`src/rtl/palindrome_gen.sv`:
```
// palindrome_gen: builds a DATA_WIDTH-bit binary palindrome from a half-width seed.
// The seed fills the upper half; the lower half is mirrored in one bit per clock.
//
// Ports:
//   clk        in   rising-edge clock
//   resetn     in   asynchronous active-low reset
//   din        in   seed, becomes dout[DATA_WIDTH-1 -: HALF]
//   din_valid  in   seed offered
//   din_ready  out  block is idle and can take a seed
//   dout       out  work register; complete only while dout_valid=1
//   dout_valid out  dout holds a finished palindrome
//   dout_ready in   consumer takes dout
//   busy       out  building or holding a result
module palindrome_gen #(
    parameter int DATA_WIDTH = 32
) (
    input  logic                            clk,
    input  logic                            resetn,
    input  logic [(DATA_WIDTH+1)/2-1:0]     din,
    input  logic                            din_valid,
    output logic                            din_ready,
    output logic [DATA_WIDTH-1:0]           dout,
    output logic                            dout_valid,
    input  logic                            dout_ready,
    output logic                            busy
);

    localparam int HALF = (DATA_WIDTH + 1) / 2;
    localparam int NMIR = DATA_WIDTH / 2;
    localparam int CW   = (NMIR > 0) ? $clog2(NMIR + 1) : 1;
    localparam int LAST = (NMIR > 0) ? NMIR - 1 : 0;

    typedef enum logic [1:0] {
        S_IDLE,
        S_BUILD,
        S_DONE
    } state_t;

    // A 1-bit word has nothing to mirror and is finished on load.
    localparam state_t S_LOADED = (NMIR > 0) ? S_BUILD : S_DONE;

    state_t                r_state;
    state_t                w_next_state;
    logic [DATA_WIDTH-1:0] r_work;
    logic [DATA_WIDTH-1:0] w_work_nxt;
    logic [CW-1:0]         r_cnt;
    logic [CW-1:0]         w_cnt_nxt;
    logic                  w_last;

    assign w_last = (r_cnt == CW'(LAST));

    always_ff @(posedge clk or negedge resetn) begin
        if (!resetn) begin
            r_state <= S_IDLE;
        end else begin
            r_state <= w_next_state;
        end
    end

    always_comb begin
        w_next_state = r_state;
        unique case (r_state)
            S_IDLE:  if (din_valid)  w_next_state = S_LOADED;
            S_BUILD: if (w_last)     w_next_state = S_DONE;
            S_DONE:  if (dout_ready) w_next_state = S_IDLE;
            default: w_next_state = S_IDLE;
        endcase
    end

    always_comb begin
        w_work_nxt = r_work;
        w_cnt_nxt  = r_cnt;
        unique case (r_state)
            S_IDLE: begin
                if (din_valid) begin
                    w_work_nxt = '0;
                    w_work_nxt[DATA_WIDTH-1 -: HALF] = din;
                    w_cnt_nxt  = '0;
                end
            end
            S_BUILD: begin
                // Constant bit indices keep the mirror select lint-clean for any width.
                for (int i = 0; i < NMIR; i++) begin
                    if (r_cnt == CW'(i)) begin
                        w_work_nxt[i] = r_work[DATA_WIDTH-1-i];
                    end
                end
                w_cnt_nxt = r_cnt + CW'(1);
            end
            default: ;
        endcase
    end

    always_ff @(posedge clk or negedge resetn) begin
        if (!resetn) begin
            r_work <= '0;
            r_cnt  <= '0;
        end else begin
            r_work <= w_work_nxt;
            r_cnt  <= w_cnt_nxt;
        end
    end

    assign dout       = r_work;
    assign din_ready  = (r_state == S_IDLE);
    assign dout_valid = (r_state == S_DONE);
    assign busy       = (r_state != S_IDLE);

endmodule
```
`config.mk`:
```
export PLATFORM = ihp-sg13g2
export DESIGN_NAME = palindrome_gen
export DESIGN_NICKNAME = d
export VERILOG_FILES = /design/src/rtl/palindrome_gen.sv
export SDC_FILE = /design/constraint.sdc
export NUM_CORES = 1
export LEC_CHECK = 0
export ABC_AREA = 1
export BUFFER_PORTS_ARGS = -buffer_cell sg13g2_buf_2
export CORE_ASPECT_RATIO = 1.75
export CORE_MARGIN = 25
export CORE_UTILIZATION = 40
export CTS_BUF_LIST = sg13g2_buf_16
export CTS_CLUSTER_SIZE = 7
export DETAILED_ROUTE_END_ITERATION = 6
export SYNTH_ARGS = -nofsm -noshare
export SYNTH_HDL_FRONTEND = slang
export SYNTH_SLANG_ARGS = --single-unit
```
`constraint.sdc`:
```
create_clock -name clk -period 0.97 [get_ports clk]
set_input_delay 0.1455 -clock clk [delete_from_list [all_inputs] [get_ports clk]]
set_output_delay 0.1455 -clock clk [all_outputs]
set_load 0.005 [all_outputs]
```
==> results.sh, run 1 <==
export IMPL_htreeDepth=3
export IMPL_cts_root_to_sink_buffers=2
export IMPL_grtUsageTotal=0.05285
export IMPL_synth_area_per_cell_um2=17.31
export IMPL_post_place_ws_ns=0.02750
export IMPL_power_frac_seq=0.463
export IMPL_rsz0062_at_grt="yes"
export IMPL_clock_sinks=39
export IMPL_core_area_um2=8099
export IMPL_synth_seq_area_share=0.5631
export IMPL_outcome="complete, no violations"
export IMPL_cts_tree="done"
export IMPL_initial_core_util=0.4189
export IMPL_power_mw=7.554
export IMPL_synth_ff_type="dfrbpq_1"
export IMPL_detail_route_wl_per_cell_um=25.42
export IMPL_drcViolationCount=0
export IMPL_max_slew_margin_rel=0.9074
export IMPL_n_fill_cell=449
export IMPL_portBuffers=54
export IMPL_synth_area_top_cells="dfrbpq_1 56%, nand2_1 9.8%, mux2_1 8.0%"
export IMPL_rows=31
export IMPL_synth_nets=216
export IMPL_antennaDiodeCount=0
export IMPL_pwr_share_comb=0.291
export IMPL_path_clk_slew_ns=0.02
export IMPL_via_count=1650
export IMPL_syn_cell_area_um2=3393
export IMPL_p_switching_mw=1.916
export IMPL_first_global_vias=1645
export IMPL_dieArea_um2=20550
export IMPL_grt_pass1_wl_um=11300
export IMPL_worst_slack_ns=0.02976
export IMPL_peakVddDrop_v=0.01751
export IMPL_ios=55
export IMPL_drtAntennaViolNets=0
export IMPL_drive_gt1_frac=0.3153
export IMPL_clock_latency_ns=0.16
export IMPL_netlist_area_leader_share=0.5631
export IMPL_die_w_um=119.6
export IMPL_worstPathArrival_ns=0.98
export IMPL_required_ns=1.01
export IMPL_p_leak_nw=251.2
export IMPL_place_congestion=0.4985
export IMPL_well_tap_count=0
export IMPL_timing_final_crit_share=0.9693
export IMPL_endpoint_kind="flop"
export IMPL_worst_slew_pin_transition_ns=0.2321
export IMPL_routed_wl_um=7500
export IMPL_maxCapViolCount=0
export IMPL_cts_root_buf="buf_16"
export IMPL_drv_fanout=0
export IMPL_fmax_mhz=1064
export IMPL_yosysTopAreaCell="dfrbpq_1"
export IMPL_dp_hpwl_um=5951
export IMPL_final_setup_viol_count=0
export IMPL_first_iter_violations=123
export IMPL_slew_viol_final=0
export IMPL_synth_warnings=1
export IMPL_grt_max_degree=9
export IMPL_switching_share=0.2537
export IMPL_fin_cells=295
export IMPL_synthCells=196
export IMPL_powerDensity_nw_per_um2=1636
export IMPL_area_delta_synth_final_pct=36.10
export IMPL_regArea_um2=1912
export IMPL_nNetsFinal=316
export IMPL_cts_buffers_inserted=9
export IMPL_holdWs_ns=0.1495
export IMPL_synth_seq_cells=39
export IMPL_path_max_fanout=4
export IMPL_die_h_um=171.8
export IMPL_ys_types=20
export IMPL_start_kind="flop"
export IMPL_final_min_clock_period_ns=0.9402
export IMPL_critPathKind="reg2reg"
export IMPL_overflow=0
export IMPL_dp_cells=275
export IMPL_multiInputGateArea_um2=1312
export IMPL_hold_viol=0
export IMPL_first_pass_iters=4
export IMPL_min_path_type="in2reg"
export IMPL_antenna_found_initial=0
export IMPL_drt_vias_per_instance=5.593
export IMPL_clock_skew_ns=0.002184
export IMPL_power_internal_mw=5.637
export IMPL_clkPwrFrac=0.245
[final timing paths]
check | startpoint | endpoint | slack, ns | cells after the start
worst max-delay path | r_cnt[0] | r_cnt[4] | 0.03 | 5
worst min-delay path | din[11] | dout[27] | 0.15 | 3
worst max register to register | r_cnt[0] | r_cnt[4] | 0.03 | 5
worst min register to register | dout[3] | dout[3] | 0.29 | 2
max in group asynchronous | resetn | dout[28] | 0.42 | 2
min in group asynchronous | resetn | dout[25] | 0.25 | 1
[layout make-up]
class / count / area share
clock inverters: 1 / 0.001179
repair buffers: 95 / 0.1941
clock buffers: 9 / 0.08841
multi-input cells: 137 / 0.2841
flip-flops and latches: 39 / 0.4141
inverters: 14 / 0.01807
[cell usage in the layout (no fill, tap or decap), types with 5 or more instances in the layout]
master	instances
a21oi_1	14
buf_1	22
buf_16	9
buf_2	66
dfrbpq_1	38
inv_1	13
mux2_1	15
nand2_1	46
nand3_1	25
nor2_1	6
nor2_2	5
o21ai_1	15
[cell families after synthesis]
logic type / count (synthesis) / synth area share
simple gates: 93 / 0.2267
buf+inv: 20 / 0.05241
flops: 39 / 0.5631
mux: 15 / 0.08021
compound gates: 29 / 0.07754
[power by group through the flow]
stage	clock network [mW]	logic [mW]	registers [mW]
6_report	1.85	2.20	3.50
3_3_place_gp	0	2.06	3.50
5_1_grt	1.95	2.49	3.58
3_5_place_dp	0	2.08	3.53
4_1_cts	1.88	2.12	3.51
2_1_floorplan	0	1.16	3.47
[per-layer routing]
layer	routed length (um)	global-route usage	share of wire	up-vias
Metal5	0	0	0	-
Metal3	2738	0.06603	0.37	41
Metal1	-	-	-	887
Metal4	383	0.003241	0.051	0
Metal2	4378	0.1532	0.58	722
[stage by stage]
step                      TNS, ns  cell area, um2  utilization
final                           0            4618       0.5701
after global routing      -0.1369            4618       0.5701
after CTS                       0            4489       0.5542
after detailed placement        0            4046       0.4996
after global placement          0            4046       0.4996
after floorplan                 0            3393            -
[cell usage after synthesis, types with 3 or more instances]
| library cell | number |
|---|---|
| nand2_1 | 46 |
| nor2_1 | 8 |
| o21ai_1 | 15 |
| nand3_1 | 25 |
| dfrbpq_1 | 39 |
| inv_1 | 12 |
| a21oi_1 | 14 |
| nor2b_1 | 3 |
| mux2_1 | 15 |
| nor2_2 | 3 |
[sequential cells by signal (all words and copies together), names as in the netlist]
| register | cells |
|---|---|
| dout | 32 |
| r_state | 2 |
| r_cnt | 5 |
[worst max-delay path, cell delays in order (launching register included)]
cell and delay (ns):
dfrbpq_1 0.20, nand2_1 0.07, nor2_1 0.20, nand3_1 0.17
buf_1 0.12, nand2_1 0.05
[timing repair]
action | 4_1_cts | 5_1_grt
setup buffers | 4 | 6
setup endpoints to repair | 1 | 33
hold buffers | 0 | 0
gates resized for setup | 0 | 17
pin swaps | 0 | 1
hold endpoints to repair | 0 | 0
Power figures use the tool's default switching activity.
==> inputs of run 2 (changes only) <==
Settings changed: PLACE_DENSITY set to 0.62.
==> run 2 against run 1 <==
Compared with the run above:
- sequential power hardly changed
- routed wire length decreased by 1.4%
- global-route usage is essentially flat
- non-clock buffer count up 1
- utilization increased by 0.67 points
- sequential share of layout area shrank 0.44 points
- register-to-register slack improved by 0.04 ns
- critical path depth increased by 1
- flip-flop and latch count is the same
- largest power group unchanged
==> results.sh, run 2 (synthesized netlist as in run 1, its figures left out) <==
export IMPL_outcome="complete, no violations"
export IMPL_largest_register_ffs=32
export IMPL_grt_pass1_wl_um=11170
export IMPL_area_delta_synth_final_pct=37.70
export IMPL_required_ns=1.01
export IMPL_routed_wl_um=7397
export IMPL_switching_share=0.2561
export IMPL_mostFrequentLayoutCells="69 x buf_2, 46 x nand2_1, 37 x dfrbpq_1, 25 x nand3_1, 19 x buf_1"
export IMPL_initial_core_util=0.4189
export IMPL_timing_final_crit_share=0.9243
export IMPL_drtAntennaViolNets=0
export IMPL_final_min_clock_period_ns=0.8965
export IMPL_final_setup_viol_count=0
export IMPL_peakVddDrop_v=0.01849
export IMPL_wl_metal4_um=356
export IMPL_dr_wl_metal3_um=2723
export IMPL_min_path_type="in2reg"
export IMPL_holdWs_ns=0.1499
export IMPL_clock_sinks=39
export IMPL_drv_fanout=0
export IMPL_worst_slack_ns=0.07348
export IMPL_drt_metal2_wl_um=4317
export IMPL_place_congestion=0.4929
export IMPL_hold_viol=0
export IMPL_cts_root_to_sink_buffers=2
export IMPL_drcViolationCount=0
export IMPL_first_iter_violations=70
export IMPL_powerDensity_nw_per_um2=1639
export IMPL_ios=55
export IMPL_core_area_um2=8099
export IMPL_cts_root_buf="buf_16"
export IMPL_critPathKind="reg2reg"
export IMPL_dp_cells=274
export IMPL_fmax_mhz=1115
export IMPL_slew_viol_final=0
export IMPL_place_area_um2=4106
export IMPL_first_pass_iters=4
export IMPL_path_max_fanout=7
export IMPL_first_global_vias=1621
export IMPL_grt_max_degree=9
export IMPL_die_h_um=171.8
export IMPL_p_switching_mw=1.961
export IMPL_pwr_share_comb=0.299
export IMPL_power_internal_mw=5.696
export IMPL_detail_route_wl_per_cell_um=24.99
export IMPL_endpoint_kind="flop"
export IMPL_path_clk_slew_ns=0.02
export IMPL_post_place_ws_ns=0.02135
export IMPL_die_w_um=119.6
export IMPL_overflow=0
export IMPL_antennaDiodeCount=0
export IMPL_fin_cells=296
export IMPL_p_leak_nw=245.9
export IMPL_dp_hpwl_um=5816
export IMPL_rsz0062_at_grt="yes"
export IMPL_cts_tree="done"
export IMPL_final_cell_area_um2=4672
export IMPL_dieArea_um2=20550
export IMPL_nNetsFinal=317
export IMPL_grtUsageTotal=0.05264
export IMPL_max_slew_margin_rel=0.9068
export IMPL_well_tap_count=0
export IMPL_clkPwrFrac=0.245
export IMPL_antenna_found_initial=0
export IMPL_power_frac_seq=0.456
export IMPL_worstPathArrival_ns=0.94
export IMPL_cts_buffers_inserted=9
export IMPL_drt_vias_per_instance=5.500
export IMPL_htreeDepth=3
export IMPL_portBuffers=54
export IMPL_maxCapViolCount=0
export IMPL_final_common_cell="buf_2"
export IMPL_final_util=0.5768
export IMPL_clock_latency_ns=0.16
export IMPL_drive_gt1_frac=0.3378
export IMPL_clock_skew_ns=0.005575
export IMPL_rows=31
export IMPL_worst_slew_pin_transition_ns=0.2338
export IMPL_via_count=1628
export IMPL_start_kind="flop"
[run 2: metrics by stage]
step / TNS (ns) / power (mW)
5_1_grt: -0.08262 / 8.099
6_report: 0 / 7.657
2_1_floorplan: 0 / 4.628
4_1_cts: 0 / 7.558
3_3_place_gp: 0 / 5.634
3_5_place_dp: 0 / 5.673
[run 2: timing repair]
item                                    CTS  global route
hold buffers                              0             0
hold endpoints to repair                  0             0
setup buffers                             0            12
endpoints found under the setup margin    0            27
gates resized for setup                   0            14
[run 2: layer usage]
layer,vias up,track usage,part of all wire
Metal3,37,0.06815,0.37
Metal1,897,-,-
Metal5,-,0,0
Metal2,694,0.1488,0.58
Metal4,0,0.003935,0.048
[run 2: critical path, stage by stage (launching register included)]
cell and delay, ns:
dfrbpq_2 0.20, nor2_2 0.06, inv_1 0.05, nor2_2 0.11, buf_8 0.12, buf_8 0.08
mux2_1 0.15
[run 2: power groups by stage]
stage          Sequential [mW]  Clock [mW]  Combinational [mW]
2_1_floorplan             3.47           0                1.16
3_3_place_gp              3.49           0                2.14
3_5_place_dp              3.51           0                2.16
4_1_cts                   3.50        1.89                2.17
5_1_grt                   3.57        1.95                2.58
6_report                  3.49        1.87                2.29
[run 2: final cells by class]
| type | instances | area [um2] |
|---|---|---|
| fill | 457 | 3427 |
| sequential | 39 | 1914 |
| multi-input combinational | 137 | 1323 |
| timing repair buffer | 96 | 934.4 |
| clock buffer | 9 | 408.2 |
| inverter | 14 | 87.09 |
| clock inverter | 1 | 5.443 |
[run 2: final timing paths]
| kind | cells after the start | slack (ns) | to | startpoint |
|---|---|---|---|---|
| setup / recovery | 6 | 0.07 | dout[25] | r_state[0] |
| min in group asynchronous | 1 | 0.22 | dout[6] | resetn |
| max in group asynchronous | 2 | 0.45 | r_state[0] | resetn |
| setup reg to reg | 6 | 0.07 | dout[25] | r_state[0] |
| hold / removal | 3 | 0.15 | dout[27] | din[11] |
| hold reg to reg | 2 | 0.29 | dout[2] | dout[2] |
